==> src/rtl/alu16_pkg.sv <==
`default_nettype none
// ============================================================================
//  Module      : alu_pkg
//  Description : Shared definitions for the alu16 datapath ALU: opcode
//                encodings, default operand width and status-register bit
//                positions.
//  Contents    : ALU_ADD/ALU_SUB/ALU_AND/ALU_NOTB opcodes, DEF_WIDTH,
//                STAT_Z/STAT_N/STAT_V indices, alu_op_t alias.
//  Revision    : 1.0 - initial release
// ============================================================================
package alu_pkg;

    typedef logic [1:0] alu_op_t;

    // Opcode map
    localparam alu_op_t ALU_ADD  = 2'b00;
    localparam alu_op_t ALU_SUB  = 2'b01;
    localparam alu_op_t ALU_AND  = 2'b10;
    localparam alu_op_t ALU_NOTB = 2'b11;

    // Default operand/result width
    localparam int DEF_WIDTH = 16;

    // Bit positions inside the 3-bit status word {V,N,Z}
    localparam int STAT_Z = 0;
    localparam int STAT_N = 1;
    localparam int STAT_V = 2;

endpackage : alu_pkg
`default_nettype wire

==> src/rtl/alu16_if.sv <==
`default_nettype none
// ============================================================================
//  Module      : alu16_if
//  Description : Operand/result bundle between the register-file operand
//                latches, the ALU and the result latch.
//  Signals     : Ain, Bin, ALUop, load_status  (driven by master)
//                out, Z, N, V, status          (driven by the ALU, slave)
//  Modports    : master - operand source / result consumer
//                slave  - the ALU itself
//  Revision    : 1.0 - initial release
// ============================================================================
interface alu16_if
    import alu_pkg::*;
#(
    parameter int WIDTH = DEF_WIDTH
);
    logic [WIDTH-1:0] Ain;
    logic [WIDTH-1:0] Bin;
    alu_op_t          ALUop;
    logic             load_status;
    logic [WIDTH-1:0] out;
    logic             Z;
    logic             N;
    logic             V;
    logic [2:0]       status;

    modport master (
        output Ain, Bin, ALUop, load_status,
        input  out, Z, N, V, status
    );

    modport slave (
        input  Ain, Bin, ALUop, load_status,
        output out, Z, N, V, status
    );

endinterface : alu16_if
`default_nettype wire

==> src/rtl/alu16_addsub.sv <==
`default_nettype none
// ============================================================================
//  Module      : alu16_addsub
//  Description : Single shared adder for ADD and SUB. Subtraction is done as
//                A + ~B + 1, so one carry chain serves both operations.
//  Ports       : i_a, i_b  - operands
//                i_sub     - 1 selects A - B, 0 selects A + B
//                o_sum     - result modulo 2^WIDTH (carry-out discarded)
//                o_ovf     - signed two's-complement overflow
//  Revision    : 1.0 - initial release
// ============================================================================
module alu16_addsub
    import alu_pkg::*;
#(
    parameter int WIDTH = DEF_WIDTH
) (
    input  wire logic [WIDTH-1:0] i_a,
    input  wire logic [WIDTH-1:0] i_b,
    input  wire logic             i_sub,
    output logic      [WIDTH-1:0] o_sum,
    output logic                  o_ovf
);

    logic [WIDTH-1:0] w_b_eff;
    logic [WIDTH-1:0] w_cin;

    assign w_b_eff = i_sub ? ~i_b : i_b;
    assign w_cin   = {{(WIDTH-1){1'b0}}, i_sub};
    assign o_sum   = i_a + w_b_eff + w_cin;

    // Overflow happens when the adder's two inputs agree in sign and the sum
    // disagrees. Using the inverted B covers the SUB case (operand signs
    // differ, result sign differs from A) with the same expression.
    assign o_ovf = (i_a[WIDTH-1] == w_b_eff[WIDTH-1]) &&
                   (o_sum[WIDTH-1] != i_a[WIDTH-1]);

endmodule : alu16_addsub
`default_nettype wire

==> src/rtl/alu16.sv <==
`default_nettype none
// ============================================================================
//  Module      : alu16
//  Description : 16-bit datapath ALU. Combinational ADD/SUB/AND/NOT-B result
//                with combinational Z/N/V flags, plus a clocked status
//                register that captures {V,N,Z} when load_status is high.
//  Ports       : clk    - rising-edge clock (status register only)
//                rst_n  - asynchronous active-low reset, clears status only
//                bus    - alu16_if.slave: Ain, Bin, ALUop, load_status in;
//                         out, Z, N, V, status out
//  Revision    : 1.0 - initial release
// ============================================================================
module alu16
    import alu_pkg::*;
#(
    parameter int WIDTH = DEF_WIDTH
) (
    input  wire logic clk,
    input  wire logic rst_n,
    alu16_if.slave    bus
);

    logic [WIDTH-1:0] w_sum;
    logic             w_ovf;
    logic             w_sub;
    logic             w_arith;
    logic [WIDTH-1:0] w_out;
    logic             w_z;
    logic             w_n;
    logic             w_v;
    logic [2:0]       r_status;

    assign w_sub   = (bus.ALUop == ALU_SUB);
    assign w_arith = (bus.ALUop == ALU_ADD) || (bus.ALUop == ALU_SUB);

    alu16_addsub #(
        .WIDTH (WIDTH)
    ) u_addsub (
        .i_a   (bus.Ain),
        .i_b   (bus.Bin),
        .i_sub (w_sub),
        .o_sum (w_sum),
        .o_ovf (w_ovf)
    );

    // Result mux. NOT-B takes only Bin, so an undriven Ain cannot leak into
    // the result. An unknown opcode yields X in simulation and is a
    // don't-care for synthesis.
    always_comb begin
        w_out = {WIDTH{1'bx}};
        case (bus.ALUop)
            ALU_ADD:  w_out = w_sum;
            ALU_SUB:  w_out = w_sum;
            ALU_AND:  w_out = bus.Ain & bus.Bin;
            ALU_NOTB: w_out = ~bus.Bin;
            default:  w_out = {WIDTH{1'bx}};
        endcase
    end

    assign w_z = (w_out == {WIDTH{1'b0}});
    assign w_n = w_out[WIDTH-1];
    // Overflow is meaningful only for arithmetic; the adder still sees
    // operands during logic ops, so its flag is masked here.
    assign w_v = w_arith ? w_ovf : 1'b0;

    always_ff @(posedge clk or negedge rst_n) begin
        if (!rst_n) begin
            r_status <= 3'b000;
        end else if (bus.load_status) begin
            r_status[STAT_V] <= w_v;
            r_status[STAT_N] <= w_n;
            r_status[STAT_Z] <= w_z;
        end
    end

    assign bus.out    = w_out;
    assign bus.Z      = w_z;
    assign bus.N      = w_n;
    assign bus.V      = w_v;
    assign bus.status = r_status;

endmodule : alu16
`default_nettype wire

==> src/flat_wrapper.sv <==
// flat-port wrapper written by rule: the top's interface ports become plain ports
module alu16_flat import alu_pkg::*;
#(
    parameter int WIDTH = DEF_WIDTH
)
  (clk, rst_n, bus_Ain, bus_Bin, bus_ALUop, bus_load_status, bus_out, bus_Z, bus_N, bus_V, bus_status);
  alu16_if #(.WIDTH(WIDTH)) bus_i ();
  input  wire logic clk;
  input  wire logic rst_n;
  input wire logic [$bits(bus_i.Ain)-1:0] bus_Ain;
  input wire logic [$bits(bus_i.Bin)-1:0] bus_Bin;
  input wire logic [$bits(bus_i.ALUop)-1:0] bus_ALUop;
  input wire logic [$bits(bus_i.load_status)-1:0] bus_load_status;
  output wire logic [$bits(bus_i.out)-1:0] bus_out;
  output wire logic [$bits(bus_i.Z)-1:0] bus_Z;
  output wire logic [$bits(bus_i.N)-1:0] bus_N;
  output wire logic [$bits(bus_i.V)-1:0] bus_V;
  output wire logic [$bits(bus_i.status)-1:0] bus_status;
  assign bus_i.Ain = bus_Ain;
  assign bus_i.Bin = bus_Bin;
  assign bus_i.ALUop = bus_ALUop;
  assign bus_i.load_status = bus_load_status;
  assign bus_out = bus_i.out;
  assign bus_Z = bus_i.Z;
  assign bus_N = bus_i.N;
  assign bus_V = bus_i.V;
  assign bus_status = bus_i.status;
  alu16 #(.WIDTH(WIDTH)) u_core (.clk(clk), .rst_n(rst_n), .bus(bus_i));
endmodule
==> config.mk <==
export PLATFORM = asap7
export DESIGN_NAME = alu16_flat
export DESIGN_NICKNAME = d
export VERILOG_FILES = /design/src/rtl/alu16_pkg.sv /design/src/rtl/alu16_if.sv /design/src/rtl/alu16_addsub.sv /design/src/rtl/alu16.sv /design/src/flat_wrapper.sv
export SDC_FILE = /design/constraint.sdc
export NUM_CORES = 1
export LEC_CHECK = 0
export CAP_MARGIN = 0
export CELL_PAD_IN_SITES_DETAIL_PLACEMENT = 0
export CELL_PAD_IN_SITES_GLOBAL_PLACEMENT = 2
export CORE_ASPECT_RATIO = 0.9
export CORE_MARGIN = 1
export CORE_UTILIZATION = 43
export CORNER = WC
export CTS_CLUSTER_DIAMETER = 25
export DETAILED_ROUTE_END_ITERATION = 10
export DONT_BUFFER_PORTS = 1
export PLACE_DENSITY = 0.89
export SLEW_MARGIN = 0
export SYNTH_ARGS = -nofsm -noshare
export SYNTH_HDL_FRONTEND = slang
export SYNTH_SLANG_ARGS = --single-unit
==> constraint.sdc <==
# times in ps, capacitances in fF
create_clock -name clk -period 1905 [get_ports clk]
set_input_delay 190.5 -clock clk [delete_from_list [all_inputs] [get_ports clk]]
set_output_delay 190.5 -clock clk [all_outputs]
set_load 2 [all_outputs]
==> asap7_excerpts/config.mk <==
# From asap7/config.mk (excerpt)
# A value set with ?= is a default, which the design's own settings replace.
export DONT_USE_CELLS          = *x1p*_ASAP7* *xp*_ASAP7*
export DONT_USE_CELLS          += SDF* ICG*
export IO_PLACER_H             ?= M4
export IO_PLACER_V             ?= M5
export MIN_ROUTING_LAYER       ?= M2
export MIN_CLK_ROUTING_LAYER   ?= M4
export MAX_ROUTING_LAYER       ?= M7
==> asap7_excerpts/tech.lef <==
# From asap7/lef/asap7_tech_1x_201209.lef (excerpt)
LAYER M1
  TYPE ROUTING ;
  DIRECTION VERTICAL ;
  PITCH 0.036 ;
  WIDTH 0.018 ;
END M1
LAYER M2
  TYPE ROUTING ;
  DIRECTION HORIZONTAL ;
  WIDTH 0.018 ;
  PITCH 0.045 0.036 ;
END M2
LAYER M3
  TYPE ROUTING ;
  DIRECTION VERTICAL ;
  PITCH 0.036 ;
  WIDTH 0.018 ;
END M3
LAYER M4
  TYPE ROUTING ;
  DIRECTION HORIZONTAL ;
  PITCH 0.048 ;
  WIDTH 0.024 ;
END M4
LAYER M5
  TYPE ROUTING ;
  DIRECTION VERTICAL ;
  PITCH 0.048 ;
  WIDTH 0.024 ;
END M5
LAYER M6
  TYPE ROUTING ;
  DIRECTION HORIZONTAL ;
  PITCH 0.064 ;
  WIDTH 0.032 ;
END M6
LAYER M7
  TYPE ROUTING ;
  DIRECTION VERTICAL ;
  PITCH 0.064 ;
  WIDTH 0.032 ;
  TYPE ROUTING ;
  DIRECTION VERTICAL ;
END M7
# From asap7/lef/asap7sc7p5t_28_R_1x_220121a.lef (excerpt)
SITE asap7sc7p5t
  CLASS CORE ;
  SIZE 0.054 BY 0.270 ;
END asap7sc7p5t
==> asap7_excerpts/setRC.tcl <==
# From asap7/setRC.tcl (excerpt)
# Resistance in kohm and capacitance in fF, per um of wire. Final timing uses extracted values instead.
set_layer_rc -layer M2 -resistance 4.62311E-02 -capacitance 1.84542E-01
set_layer_rc -layer M3 -resistance 3.63251E-02 -capacitance 1.53955E-01
set_layer_rc -layer M4 -resistance 2.03083E-02 -capacitance 1.89434E-01
set_layer_rc -layer M5 -resistance 1.93005E-02 -capacitance 1.71593E-01
set_layer_rc -layer M6 -resistance 1.18619E-02 -capacitance 1.76146E-01
set_layer_rc -layer M7 -resistance 1.25311E-02 -capacitance 1.47030E-01
set_wire_rc -signal -resistance 3.23151E-02 -capacitance 1.73323E-01
set_wire_rc -clock -resistance 5.13971E-02 -capacitance 1.44549E-01
==> asap7_excerpts/cells.lib <==
/* Excerpt of the cell library that the flow read, with its values unchanged. It holds, for a
   selection of cell families, the type with the most total area after synthesis (run 1). Some cells
   of the worst setup path after synthesis (run 1) are included. Some of that path's arcs have their
   delay table, in full. Further tables are examples, with their first few index points only. Units
   and nominal conditions, the same in each file, are given once. Other cells, attributes and tables
   are omitted. */
/* asap7/lib/NLDM/asap7sc7p5t_AO_RVT_SS_nldm_211120.lib.gz */
library (asap7sc7p5t_AO_RVT_SS_nldm_211120) {
  delay_model : table_lookup;
  capacitive_load_unit (1,ff);
  leakage_power_unit : "1pW";
  time_unit : "1ps";
  voltage_unit : "1V";
  nom_temperature : 100;
  nom_voltage : 0.63;
  operating_conditions (PVT_0P63V_100C) {
    process : 1;
    temperature : 100;
    voltage : 0.63;
  }
  power_lut_template (power_template_7x7_x1) {
    variable_1 : input_transition_time;
    variable_2 : total_output_net_capacitance;
  }
  cell (AO21x1_ASAP7_75t_R) {
    area : 0.08748;
    leakage_power () {
      value : 1595.57;
    }
    pin (Y) {
      direction : output;
      function : "(A1 * A2) + (B)";
      internal_power () {
        related_pin : "B";
        when : "(!A1 * !A2)";
        rise_power (power_template_7x7_x1) {
          index_1 ("5, 10, 20");
          index_2 ("0.72, 1.44, 2.88");
          values ( \
            "0.0825674, 0.085276, 0.087346", \
            "0.0801757, 0.0829891, 0.0852547", \
            "0.0757783, 0.0782676, 0.0810863" \
          );
        }
      }
    }
    pin (A1) {
      direction : input;
      capacitance : 0.514506;
    }
    pin (A2) {
      direction : input;
      capacitance : 0.528252;
    }
    pin (B) {
      direction : input;
      capacitance : 0.529141;
    }
  }
}
/* asap7/lib/NLDM/asap7sc7p5t_INVBUF_RVT_SS_nldm_220122.lib.gz */
library (asap7sc7p5t_INVBUF_RVT_SS_nldm_211120) {
  cell (BUFx2_ASAP7_75t_R) {
    area : 0.0729;
    leakage_power () {
      value : 1885.9;
    }
    pin (Y) {
      direction : output;
      function : "A";
    }
    pin (A) {
      direction : input;
      capacitance : 0.5065;
    }
  }
}
/* asap7/lib/NLDM/asap7sc7p5t_OA_RVT_SS_nldm_211120.lib.gz */
library (asap7sc7p5t_OA_RVT_SS_nldm_211120) {
  cell (OA21x2_ASAP7_75t_R) {
    area : 0.10206;
    leakage_power () {
      value : 2495.68;
    }
    pin (Y) {
      direction : output;
      function : "(A1 * B) + (A2 * B)";
    }
    pin (A1) {
      direction : input;
      capacitance : 0.513005;
    }
    pin (A2) {
      direction : input;
      capacitance : 0.542924;
    }
    pin (B) {
      direction : input;
      capacitance : 0.531608;
    }
  }
}
/* asap7/lib/NLDM/asap7sc7p5t_SIMPLE_RVT_SS_nldm_211120.lib.gz */
library (asap7sc7p5t_SIMPLE_RVT_SS_nldm_211120) {
  lu_table_template (delay_template_7x7_x1) {
    variable_1 : input_net_transition;
    variable_2 : total_output_net_capacitance;
  }
  power_lut_template (power_template_7x7_x1) {
    variable_1 : input_transition_time;
    variable_2 : total_output_net_capacitance;
  }
  cell (AND3x1_ASAP7_75t_R) {
    area : 0.08748;
    leakage_power () {
      value : 1507.8;
    }
    pin (Y) {
      direction : output;
      function : "(A * B * C)";
      internal_power () {
        related_pin : "C";
        rise_power (power_template_7x7_x1) {
          index_1 ("5, 10, 20");
          index_2 ("0.72, 1.44");
          values ( \
            "0.080771, 0.0837725", \
            "0.0788434, 0.0817782", \
            "0.0761583, 0.0789073" \
          );
        }
      }
    }
    pin (A) {
      direction : input;
      capacitance : 0.548668;
    }
    pin (B) {
      direction : input;
      capacitance : 0.511133;
    }
    pin (C) {
      direction : input;
      capacitance : 0.510343;
    }
  }
  cell (NOR3x1_ASAP7_75t_R) {
    area : 0.16038;
    pin (Y) {
      direction : output;
      function : "(!A * !B * !C)";
      timing () {
        related_pin : "B";
        timing_sense : negative_unate;
        timing_type : combinational;
        cell_rise (delay_template_7x7_x1) {
          index_1 ("5, 10, 20, 40, 80, 160, 320");
          index_2 ("0.72, 1.44, 2.88, 5.76, 11.52, 23.04, 46.08");
          values ( \
            "16.7035, 21.378, 30.6362, 49.0691, 85.875, 159.453, 306.579", \
            "18.1799, 22.8819, 32.1787, 50.6415, 87.4749, 161.027, 308.171", \
            "20.7815, 25.4844, 34.836, 53.3322, 90.1387, 163.71, 310.867", \
            "24.4651, 29.9431, 39.6699, 58.1185, 95.0361, 168.601, 315.728", \
            "28.5836, 35.424, 47.1628, 67.5522, 104.504, 178.196, 325.126", \
            "32.2866, 41.322, 56.4372, 81.2919, 122.679, 196.167, 343.224", \
            "33.5753, 45.9057, 66.2572, 98.0013, 149.621, 233.367, 381.518" \
          );
        }
      }
    }
    pin (A) {
      direction : input;
      capacitance : 1.23665;
    }
    pin (B) {
      direction : input;
      capacitance : 1.19875;
    }
    pin (C) {
      direction : input;
      capacitance : 1.15363;
    }
  }
  cell (OR3x1_ASAP7_75t_R) {
    area : 0.08748;
    leakage_power () {
      value : 1201.74;
    }
    pin (Y) {
      direction : output;
      function : "(A) + (B) + (C)";
    }
    pin (A) {
      direction : input;
      capacitance : 0.549179;
    }
    pin (B) {
      direction : input;
      capacitance : 0.510903;
    }
    pin (C) {
      direction : input;
      capacitance : 0.511424;
    }
  }
  cell (OR5x1_ASAP7_75t_R) {
    area : 0.11664;
    pin (Y) {
      direction : output;
      function : "(A) + (B) + (C) + (D) + (E)";
      timing () {
        related_pin : "C";
        timing_sense : positive_unate;
        timing_type : combinational;
        cell_fall (delay_template_7x7_x1) {
          index_1 ("5, 10, 20, 40, 80, 160, 320");
          index_2 ("0.72, 1.44, 2.88, 5.76, 11.52, 23.04, 46.08");
          values ( \
            "67.2311, 74.3255, 85.5181, 103.583, 134.48, 191.606, 303.324", \
            "68.2751, 75.3588, 86.5638, 104.606, 135.54, 192.641, 304.344", \
            "70.1291, 77.1945, 88.3659, 106.487, 137.389, 194.478, 306.2", \
            "73.5133, 80.5999, 91.7795, 109.844, 140.758, 197.896, 309.604", \
            "80.0134, 87.1486, 98.3086, 116.329, 147.309, 204.452, 316.158", \
            "89.2119, 96.6654, 108.36, 126.848, 158.507, 215.865, 327.598", \
            "103.04, 110.902, 123.088, 142.452, 174.522, 232.659, 344.902" \
          );
        }
      }
    }
    pin (A) {
      direction : input;
      capacitance : 0.483058;
    }
    pin (B) {
      direction : input;
      capacitance : 0.434739;
    }
    pin (C) {
      direction : input;
      capacitance : 0.433194;
    }
    pin (D) {
      direction : input;
      capacitance : 0.434474;
    }
    pin (E) {
      direction : input;
      capacitance : 0.47167;
    }
  }
}
---- Use of the excerpt's cells after synthesis (run 1) ----
instances and area
  cell              count  total area (µm²)
  AO21x1            51     4.461
  AND3x1            43     3.762
  OR3x1             42     3.674
  BUFx2             48     3.499
  OA21x2            31     3.164
  OR5x1             6      0.700
  NOR3x1            3      0.481
  other types (34)  320    36.537
  all cells         544    56.279

---- Slew, load and delay along the worst setup path after synthesis (run 1) ----
OpenSTA, ideal clock, no wires.
start of the path
  path type ............................... input port to output port
  input arrival ........................... 190.5 ps
arcs
  cell     timing arc  edges         input slew (ps)  load (fF)  cell delay (ps)  arrival at the output (ps)
  BUFx6f   A to Y      rise to rise  0.0              6.82       23.6             214.1
  AND2x2   B to Y      rise to rise  22.3             4.80       45.9             260.0
  BUFx2    A to Y      rise to rise  41.5             6.52       54.5             314.6
  BUFx2    A to Y      rise to rise  51.8             5.61       54.3             368.9
  XNOR2x2  B to Y      rise to fall  45.8             1.84       64.0             432.9
  FAx1     B to CON    fall to rise  21.0             0.51       32.7             465.6
  BUFx2    A to Y      rise to rise  51.2             5.03       52.1             517.8
  AND3x1   A to Y      rise to rise  41.9             1.51       49.0             566.8
  OR3x1    C to Y      rise to rise  31.4             2.75       43.0             609.7
  NAND2x1  A to Y      rise to fall  44.0             1.89       25.4             635.1
  AO32x1   A2 to Y     fall to fall  29.8             0.43       46.0             681.2
  OR5x1    C to Y      fall to fall  15.9             0.92       71.3             752.5
  OR5x1    B to Y      fall to fall  28.4             0.52       65.7             818.2
  OR4x1    D to Y      fall to fall  23.9             0.52       58.6             876.8
  OR4x1    D to Y      fall to fall  20.4             2.10       70.7             947.5
  NOR3x1   B to Y      fall to rise  36.5             2.00       32.9             980.4
end of the path
  arrival time ............................ 980.4 ps
  required time ........................... 1714.5 ps
  path slack .............................. 734.1 ps

==> metrics.md, run 1 <==
| Metric | Value |
|---|---|
| Outcome | finished clean |
| Layout cell share with drive strength beyond 1 | 31.9% |
| Unrepaired setup endpoints after global routing | no |
| Static leakage | 584 nW |
| Worst path max stage delay | 99 ps |
| Worst-Skew Late Latency | 62 ps |
| DR WL M3 | 604 um |
| Longest Clk Path Bufs | 2 |
| Synth Register Bits | 3 |
| Total power | 30.8 uW |
| Std-Cell Rows | 39 |
| Largest family of logic cells by synthesized area | simple AND/OR/NAND/NOR gates |
| WL M2 | 540 um |
| Worst R2R Setup Slack | 1719 ps |
| Largest register FFs | 3 |
| Startpoint Class | input pin |
| Compound-Gate Fraction of Synth Area | 38.8% |
| Height of the die | 12.9 um |
| Max Fclk | 812 MHz |
| Final Skew | 0 ps |
| DIE WIDTH | 14.1 um |
| Count of final setup violators | 0 |
| M4 Wirelength | 201 um |
| ANT cells | 0 |
| Register area share after synthesis | 2.02% |
| Placed cell count | 572 |
| WL/cell | 2.42 um |
| Multi-input logic area | 49.0 um2 |
| Type of the worst setup path | in -> out |
| CORE AREA | 126 um2 |
| Mapped Area | 56.3 um2 |
| Grt total ovfl | 0 |
| Dpl hpwl | 1.05 mm |
| Max VDD drop | 112 uV |
| Largest net degree at the start of global routing | 65 |
| TritonCTS buffer count | 3 |
| Relative max-transition margin | 26.7% |
| Dominant synthesized flop cell | DFFASRHQNx1 |
| Synth warn | 1 |
| Final RePlAce weighted congestion | 0.534 |
| Synth Instances | 544 |
| Total global-route track usage | 8.96% |
| Synth unique cells | 41 |
| Hold buffer count at CTS | 0 |
| Htree depth | 1 |
| Yosys top cell area share | 7.93% |
| Final Hold Violating Endpoints | 0 |
| # DRC | 0 |
| HP Start | u_core.bus.status[0] |
| Nets@finish | 537 |
| Crit path DAT | 1042 ps |
| Synth area leaders | AO21x1, AND3x1, OR3x1, BUFx2, AND2x2 |
| Reg-to-reg critical path endpoint | u_core.bus.status[1] |
| Register area | 1.14 um2 |
| Tmin final | 1232 ps |
| Setup TNS | 0 ps |
| Most frequent cell after synthesis | AO21x1 |
| Worst R2R Path Depth | 2 |
| Initial Utilization | 44.6% |
| Die ar. | 181 um2 |
| DRT iter0 DRCs | 88 |
| First-pass GRT wire length | 2.17 mm |
| I/O Pins | 59 |
| Crit path cell chain | INVx1 -> AND2x2 -> XNOR2x2 -> FAx1 -> XNOR2x2 -> NOR2x1 -> AO21x1 -> AND2x2 -> AOI221x1 -> INVx1 -> OR4x1 -> OR5x1 -> OR4x1 -> OR4x1 -> NOR3x1 |
| Fin. max-slew vios | 0 |
| Num Clock Sinks | 3 |
| Root buffer cell | BUFx4 |
| Port bufs | 0 |
| Final period utilization | 64.7% |
| Overall via count from detail_route | 4980 |
| Hold slack | 84.9 ps |
| Avg Synthesized Cell Area | 0.103 um2 |
| Slowest stage cell, crit path | FAx1 |
| Worst hold stages | 1 |
| Reg2reg start | u_core.bus.status[1] |
| Worst Max-Slew Pin Slew | 235 ps |
| Synth top cells by count | AO21x1, BUFx2, AND3x1, INVx1, OR3x1 |
| Adder-Cell Fraction of Synth Area | 0.596% |
| Simple-gate portion of the synthesized area | 39.9% |
| Cell Pwr Density | 561 nW/um2 |
| Post-route insts no fill | 576 |
| Xor-xnor portion of the synthesized cell area | 7.69% |
| PostCTS Resize Cnt | 0 |
| CP Data Required Time | 1715 ps |
| Hold endpoint | u_core.bus.status[0] |
| Via/cell ratio | 8.65 |
| Cell taking the most area after synthesis | AO21x1 |
| Post-CTS Setup Repair Bufs | 0 |
| Total wire length | 1.39 mm |
| Vias in the first global route | 4292 |
| Router iterations before antenna repair | 5 |
| Synth-to-layout area growth | -2.41% |
| Critical Path End Type | primary output |
| Worst-path clk slew | 15 ps |
| Fillers | 721 |
| Async SR Flop Fraction | 100% |
| Max_cap viols | 0 |
| Crit path max fanout | 47 |
| CTS tree | built |
| Antenna viol nets, final | 0 |
| Worst Hold Class | reg -> reg |
| Top cell by count, worst path | OR4x1 |
==> through the flow <==
step | area (um2) | setup slack, ps | utilization, %
floorplan | 56.4 | 734 | -
global placement | 54.5 | 703 | 43.2
detailed placement | 54.5 | 697 | 43.2
CTS | 54.9 | 688 | 43.5
global route | 54.9 | 640 | 43.5
finish | 54.9 | 673 | 43.5
==> cells by family (layout without fill, tap and decap cells) <==
logic type	count (synthesis)	count (layout)
other	1	3
adders and majority gates	2	2
AOI/OAI and AO/OA	173	173
and+or+nand+nor	241	241
DFF	3	3
buffers and inverters	97	49
xor gates and xnor gates	27	27
==> worst max-delay path, delay by kind of cell <==
family,cells,cell delay [ps]
AND/OR/NAND/NOR,8,461
XOR/XNOR,2,158
adder cells (fa/ha/maj),1,99
AO/OA/AOI/OAI,2,58
buffers and inverters,2,54
==> how the worst max path moves through the flow <==
stage	cells past startpoint	slack [ps]	to	from
after floorplan	16	734	bus_Z	bus_ALUop[0]
after global placement	15	703	bus_Z	bus_ALUop[1]
after detailed placement	15	697	bus_Z	bus_ALUop[1]
after CTS	15	688	bus_Z	bus_ALUop[1]
after global routing	15	640	bus_Z	bus_ALUop[1]
final	15	673	bus_Z	bus_ALUop[1]
==> power breakdown <==
group	switching [mW]	internal, mW	total [mW]
logic	0.0133	0.0123	0.0262
registers	0.0000876	0.00118	0.00128
clock network	0.000727	0.00258	0.00332
total	0.0141	0.0161	0.0308
==> metal layers <==
layer  up-vias  part of all wire, %  global-route usage [%]
M1        1919                    -                       -
M2        2642                   39                    22.7
M3         377                   43                    16.3
M4          42                   14                    3.10
M5           0                  3.3                    1.59
M6           0                    0                       0
M7           -                    0                       0
==> cells in the final DEF, fill, tap and decap left out, drive strengths merged, types with 3 or more instances in the layout <==
master / netlist / routed
AO21: 51 / 51
INV: 44 / 44
AND3: 43 / 43
OR3: 42 / 42
AND2: 38 / 38
OA21: 31 / 31
NAND2: 24 / 24
AND4: 24 / 24
OR4: 23 / 23
XNOR2: 19 / 19
NOR2: 18 / 18
OR2: 14 / 14
OAI21: 13 / 13
OA211: 13 / 13
AO211: 12 / 12
AO32: 10 / 10
AO221: 10 / 10
XOR2: 8 / 8
OA31: 7 / 7
OR5: 6 / 6
AOI21: 5 / 5
BUF: 53 / 5
AOI211: 4 / 4
OA22: 4 / 4
AO31: 4 / 4
OAI22: 3 / 3
NAND3: 3 / 3
AO22: 3 / 3
AND5: 3 / 3
NOR3: 3 / 3
DFFASRHQN: 3 / 3
TIEHI: 1 / 3
==> final cells by class <==
type	instances	share of cell area, %
multi-input cells	443	89.1
well taps	78	4.14
inverters	44	3.58
flip-flops and latches	3	2.07
clock buffers	4	0.690
tie cells	3	0.239
repair buffers	1	0.133
Note: power is estimated with default switching activity, not from simulation.
==> run 2: changes to the inputs <==
- ABC_AREA: default -> 1
- CORE_UTILIZATION: 43 -> 38
- PLACE_DENSITY: 0.89 -> 0.82
- clock period: 1905 -> 1280 ps (I/O delays scaled with it)
==> run 2 against run 1 <==
Net effect:
- global-route usage is 1.8 points lower
- sequential power grew 66%
- critical path depth fell by 2
- synthesized area is 33% lower
- die area down 20%
- via count decreased by 42%
- register-to-register slack worse by 640 ps
- combinational power up 12%
==> metrics.md, run 2 <==
| Metric | Value |
|---|---|
| CORE AREA | 96.2 um2 (was 126 um2) |
| CP Data Required Time | 1152 ps (was 1715 ps) |
| Post-CTS Setup Repair Bufs | 0 (unchanged) |
| Largest net degree at the start of global routing | 32 (was 65) |
| TritonCTS buffer count | 3 (unchanged) |
| Reg2reg start | u_core.bus.status[0] (was u_core.bus.status[1]) |
| Post-route insts no fill | 435 (was 576) |
| Die ar. | 144 um2 (was 181 um2) |
| Router iterations before antenna repair | 3 (was 5) |
| Register area share after synthesis | 3.00% (was 2.02%) |
| Crit path cell chain | INVx3 -> NOR2x2 -> OAI21x1 -> FAx1 -> NAND3x1 -> AOI21x1 -> AOI21x1 -> OAI21x1 -> AND2x2 -> OAI21x1 -> NOR3x1 -> NAND3x1 -> INVx1 (was INVx1 -> AND2x2 -> XNOR2x2 -> FAx1 -> XNOR2x2 -> NOR2x1 -> AO21x1 -> AND2x2 -> AOI221x1 -> INVx1 -> OR4x1 -> OR5x1 -> OR4x1 -> OR4x1 -> NOR3x1) |
| Avg Synthesized Cell Area | 0.100 um2 (was 0.103 um2) |
| Max Fclk | 1180 MHz |
| Critical Path End Type | primary output (unchanged) |
| Final RePlAce weighted congestion | 0.534 (about the same) |
| I/O Pins | 59 (unchanged) |
| Unrepaired setup endpoints after global routing | no (unchanged) |
| Crit path DAT | 721 ps (was 1042 ps) |
| Static leakage | 320 nW (was 584 nW) |
| Relative max-transition margin | 50.9% (was 26.7%) |
| Antenna viol nets, final | 0 (unchanged) |
| Fin. max-slew vios | 0 (unchanged) |
| Worst Max-Slew Pin Slew | 157 ps (was 235 ps) |
| Via/cell ratio | 6.64 (was 8.65) |
| Worst path max stage delay | 88 ps (was 99 ps) |
| Total wire length | 830 um (was 1.39 mm) |
| Placed cell count | 431 (was 572) |
| Synth Instances | 378 (was 544) |
| Num Clock Sinks | 3 (unchanged) |
| Startpoint Class | input pin (unchanged) |
| M4 Resource Use GR | 2.45% (was 3.10%) |
| Initial Utilization | 39.5% (was 44.6%) |
| M2 usage | 16.6% (was 22.7%) |
| DRT iter0 DRCs | 7 (was 88) |
| Commonest non-fill, non-tap cell in the layout | INVx1 (was AO21x1) |
| Port bufs | 0 (unchanged) |
| Height of the die | 11.5 um (was 12.9 um) |
| Final Hold Violating Endpoints | 0 (unchanged) |
| Worst Hold Class | in -> async (was reg -> reg) |
| DIE WIDTH | 12.5 um (was 14.1 um) |
| Synth-to-layout area growth | 0.307% (was -2.41%) |
| Total global-route track usage | 7.17% (was 8.96%) |
| Mapped Area | 38.0 um2 (was 56.3 um2) |
| Vias in the first global route | 2849 (was 4292) |
| Htree depth | 1 (unchanged) |
| Final period utilization | 66.3% |
| Nets@finish | 406 (was 537) |
| Tmin final | 849 ps |
| Max_cap viols | 0 (unchanged) |
| Synth area leaders | OAI21x1, AOI21x1, NAND2x1, NAND3x1, INVx1 (was AO21x1, AND3x1, OR3x1, BUFx2, AND2x2) |
| Synth unique cells | 27 (was 41) |
| Crit path max fanout | 22 (was 47) |
| Longest Clk Path Bufs | 2 (unchanged) |
| Std-Cell Rows | 34 (was 39) |
| Layout cell share with drive strength beyond 1 | 11.7% (was 31.9%) |
| Hold buffer count at CTS | 0 (unchanged) |
| Worst-path clk slew | 15 ps (about the same) |
| Final Core Density | 39.6% (was 43.5%) |
| Cell taking the most area after synthesis | OAI21x1 (was AO21x1) |
| Slowest stage cell, crit path | NOR2x2 (was FAx1) |
| Type of the worst setup path | in -> out (unchanged) |
| Synth top cells by count | INVx1, OAI21x1, AOI21x1 (was AO21x1, BUFx2, AND3x1, INVx1, OR3x1) |
| Max VDD drop | 327 uV (was 112 uV) |
| Largest register FFs | 3 (unchanged) |
| M3 usage | 13.9% (was 16.3%) |
| Count of final setup violators | 0 (unchanged) |
| Async SR Flop Fraction | 100% (unchanged) |
| Dominant synthesized flop cell | DFFASRHQNx1 (unchanged) |
| Worst-Skew Late Latency | 49 ps (was 62 ps) |
| Total power | 35.0 uW (was 30.8 uW) |
| CTS tree | built (unchanged) |
| Synth warn | 1 (unchanged) |
| First-pass GRT wire length | 1.37 mm (was 2.17 mm) |
| Cell Pwr Density | 919 nW/um2 (was 561 nW/um2) |
| Most frequent cell after synthesis | INVx1 (was AO21x1) |
| PostCTS Resize Cnt | 0 (unchanged) |
| ANT cells | 0 (unchanged) |
| Yosys top cell area share | 18.7% (was 7.93%) |
| Grt total ovfl | 0 (unchanged) |
| Top cell by count, worst path | OAI21x1 (was OR4x1) |
| Critical Path Source | bus_ALUop[0] (was bus_ALUop[1]) |
| Dpl hpwl | 707 um (was 1.05 mm) |
| Root buffer cell | BUFx2 (was BUFx4) |
| Fillers | 559 (was 721) |
| Setup TNS | 0 ps (unchanged) |
| Synth Register Bits | 3 (unchanged) |
| Most frequent cells in the layout | INVx1, OAI21x1, AOI21x1 (was AO21x1, INVx1, AND3x1) |
| Most Crowded Layer GR | M2 (unchanged) |
| Outcome | finished clean (unchanged) |
| Final Skew | 0 ps (unchanged) |
| Overall via count from detail_route | 2889 (was 4980) |
| # DRC | 0 (unchanged) |
| WL/cell | 1.91 um (was 2.42 um) |
==> run 2: cell types whose count changed after synthesis, moves of 20 or more <==
cell     delta
AND2x2     -30
OR4x1      -23
INVx1      +27
AND3x1     -36
BUFx2      -44
AO21x1     -32
AOI21x1    +50
OR3x1      -41
AND4x1     -24
OA21x2     -20
NAND2x1    +21
OAI21x1    +48
==> run 2: per-layer routing <==
metal / up-vias / routed length, um
M5: 0 / 39
M6: 0 / 0
M7: - / 0
M3: 121 / 385
M2: 1544 / 322
M4: 26 / 82
M1: 1198 / -
==> run 2: cell families after synthesis <==
family / synth area share (%)
AND/OR/NAND/NOR: 37.2
adder cells (fa/ha/maj): 0.538
flip-flops: 3.00
XOR/XNOR: 1.27
other: 0.115
AO/OA/AOI/OAI: 43.3
buffers and inverters: 14.6
==> run 2: final cells by class <==
cell class | count | area [um2] | area share [%]
Clock buffer | 4 | 0.292 | 0.766
Inverter | 73 | 3.28 | 8.62
Multi-Input combinational cell | 284 | 31.2 | 82.1
Sequential cell | 3 | 1.14 | 2.99
Tap cell | 68 | 1.98 | 5.21
Tie cell | 3 | 0.131 | 0.345
==> run 2: worst max-delay path: cells and delay by family <==
family | cells | cell delay (ps)
AND/OR/NAND/NOR | 5 | 246
adder cells (fa/ha/maj) | 1 | 49
buffers and inverters | 2 | 91
AO/OA/AOI/OAI | 5 | 195
==> run 2: worst paths after layout <==
check / cells past startpoint / slack, ps / to
min reg2reg: 2 / 110 / u_core.bus.status[1]
min: 0 / 46 / u_core.bus.status[2]
max in group asynchronous: 0 / 1218 / u_core.bus.status[0]
max: 13 / 431 / bus_Z
max reg2reg: 3 / 1083 / u_core.bus.status[0]
min in group clk: 1 / 67 / u_core.bus.status[0]
==> run 2: power breakdown <==
group / switching (mW) / internal (mW) / leakage (nW)
logic: 0.0189 / 0.0102 / 310
clock network: 0.00109 / 0.00242 / 3.77
registers: 0.000155 / 0.00197 / 6.59
==> run 2: stage by stage <==
stage	setup WS, ps	instance area (um2)	hold slack, ps
2_1_floorplan	544	38.0	99.8
3_3_place_gp	442	37.8	99.8
3_5_place_dp	430	37.8	99.8
4_1_cts	430	38.1	45.3
5_1_grt	389	38.1	42.1
6_report	431	38.1	45.6
==> run 3: changes to the inputs <==
- clock period: 1280 -> 867 ps (I/O delays scaled with it)
==> run 3 against run 2 <==
Net effect:
- flip-flop and latch count unchanged
- clock skew unchanged
- setup slack worse by 340 ps
- largest cell class unchanged
==> metrics.md, run 3 (same netlist as run 2, synthesis figures left out) <==
| Metric | Value |
|---|---|
| Hold slack | 4.39 ps (was 45.6 ps) |
| Worst Hold Class | in -> async (unchanged) |
| Final Hold Violating Endpoints | 0 (unchanged) |
| TritonCTS buffer count | 3 (unchanged) |
| Port bufs | 0 (unchanged) |
| Num Clock Sinks | 3 (unchanged) |
| Dpl hpwl | 710 um (was 707 um) |
| # DRC | 0 (unchanged) |
| Crit path max-delay family | simple AND/OR/NAND/NOR gates (unchanged) |
| Post-CTS Setup Repair Bufs | 0 (unchanged) |
| DIE WIDTH | 12.5 um (unchanged) |
| Fillers | 520 (was 559) |
| Antenna viol nets, final | 0 (unchanged) |
| Type of the worst setup path | in -> out (unchanged) |
| Std-Cell Rows | 34 (unchanged) |
| Synth-to-layout area growth | 0.307% (unchanged) |
| Crit path DAT | 693 ps (was 721 ps) |
| Grt total ovfl | 0 (unchanged) |
| Overall via count from detail_route | 2948 (was 2889) |
| Critical Path Source | bus_ALUop[0] (unchanged) |
| WL/cell | 1.91 um (unchanged) |
| Via/cell ratio | 6.78 (was 6.64) |
| Commonest non-fill, non-tap cell in the layout | INVx1 (unchanged) |
| WL M2 | 325 um (was 322 um) |
| Worst Max-Slew Pin Slew | 152 ps (was 157 ps) |
| First-pass GRT wire length | 1.39 mm (was 1.37 mm) |
| Setup TNS | 0 ps (unchanged) |
| Root buffer cell | BUFx2 (unchanged) |
| Max_cap viols | 0 (unchanged) |
| Count of final setup violators | 0 (unchanged) |
| Max VDD drop | 481 uV (was 327 uV) |
| Relative max-transition margin | 52.5% (was 50.9%) |
| CTS tree | built (unchanged) |
| Worst path max stage delay | 89 ps (was 88 ps) |
| Crit path cell chain | INVx3 -> NOR2x2 -> OAI21x1 -> FAx1 -> NAND3x1 -> AOI21x1 -> AOI21x1 -> OAI21x1 -> AND2x2 -> OAI21x1 -> NOR3x1 -> NAND3x1 -> INVx1 (unchanged) |
| Final Skew | 0 ps (unchanged) |
| DR WL M3 | 382 um (was 385 um) |
| Hold buffer count at CTS | 0 (unchanged) |
| Worst path bufs/invs | 2 (unchanged) |
| Final period utilization | 90.0% |
| Total global-route track usage | 7.25% (was 7.17%) |
| I/O Pins | 59 (unchanged) |
| Reg2reg start | u_core.bus.status[0] (unchanged) |
| DRT iter0 DRCs | 40 (was 7) |
| Top cell by count, worst path | OAI21x1 (unchanged) |
| CORE AREA | 96.2 um2 (unchanged) |
| Max Fclk | 1280 MHz |
| Die ar. | 144 um2 (unchanged) |
| Unrepaired setup endpoints after global routing | no (unchanged) |
| Worst-path clk slew | 14 ps (was 15 ps) |
| Startpoint Class | input pin (unchanged) |
| Largest register FFs | 3 (unchanged) |
| Most frequent cells in the layout | INVx1, OAI21x1, AOI21x1 (unchanged) |
| Critical Path End Type | primary output (unchanged) |
| Cell Pwr Density | 1350 nW/um2 (was 919 nW/um2) |
| Htree depth | 1 (unchanged) |
| Layout cell share with drive strength beyond 1 | 11.7% (unchanged) |
| ANT cells | 0 (unchanged) |
| Multi-input logic area | 31.2 um2 (unchanged) |
| Static leakage | 320 nW (unchanged) |
| Vias in the first global route | 2830 (was 2849) |
| PostCTS Resize Cnt | 0 (unchanged) |
| Initial Utilization | 39.5% (unchanged) |
| Router iterations before antenna repair | 2 (was 3) |
| Largest net degree at the start of global routing | 32 (unchanged) |
| Longest Clk Path Bufs | 2 (unchanged) |
| Height of the die | 11.5 um (unchanged) |
| Worst-Skew Late Latency | 50 ps (was 49 ps) |
| Outcome | finished clean (unchanged) |
| Total wire length | 830 um (unchanged) |
| M4 Wirelength | 91 um (was 82 um) |
| Final RePlAce weighted congestion | 0.536 (was 0.534) |
| Register area | 1.14 um2 (unchanged) |
| Fin. max-slew vios | 0 (unchanged) |
| Nets@finish | 406 (unchanged) |
| Slowest stage cell, crit path | NOR2x2 (unchanged) |
| Tmin final | 780 ps |
| Crit path max fanout | 22 (unchanged) |
| CP Data Required Time | 780 ps (was 1152 ps) |
-- run 3: final timing paths --
kind	endpoint	slack (ps)	cells past startpoint
setup / recovery	bus_Z	87	13
hold / removal	u_core.bus.status[2]	4	0
setup reg to reg	u_core.bus.status[0]	671	3
hold reg to reg	u_core.bus.status[1]	110	2
max in group asynchronous	u_core.bus.status[0]	846	0
min in group clk	u_core.bus.status[0]	26	1
-- run 3: metal layers --
metal  vias to the layer above  track usage (%)  part of all wire, %
M7                           -                0                    0
M6                           0                0                    0
M5                           0             1.67                  3.7
M4                          29             2.23                   11
M3                         151             13.8                   46
M2                        1570             17.6                   39
M1                        1198                -                    -
-- run 3: through the flow --
stage	util, %	power [mW]	worst slack (ps)	std cells	instance area (um2)
floorplan	-	0.0465	214	380	38.0
global placement	39.3	0.0467	115	431	37.8
detailed placement	39.3	0.0468	98.5	431	37.8
CTS	39.6	0.0521	98.1	435	38.1
global route	39.6	0.0546	58.9	435	38.1
finish	39.6	0.0516	87.1	435	38.1
-- run 3: report_power, final --
group | total, mW | leakage (nW) | internal (mW) | switching, mW
Sequential | 0.00314 | 6.59 | 0.00291 | 0.000228
Combinational | 0.0433 | 310 | 0.0150 | 0.0279
Clock | 0.00516 | 3.77 | 0.00357 | 0.00159
Total | 0.0516 | 320 | 0.0215 | 0.0297
-- run 3: layout make-up --
type / instances / share of cell area, %
Multi-Input combinational cell: 284 / 82.1
Inverter: 73 / 8.62
Sequential cell: 3 / 2.99
Tap cell: 68 / 5.21
Tie cell: 3 / 0.345
Clock buffer: 4 / 0.766
-- run 3: worst register-to-register path, stage by stage (launching register included) --
cell         delay [ps]
DFFASRHQNx1          82
INVx1                36
NOR2x1               26
AOI21x1              20
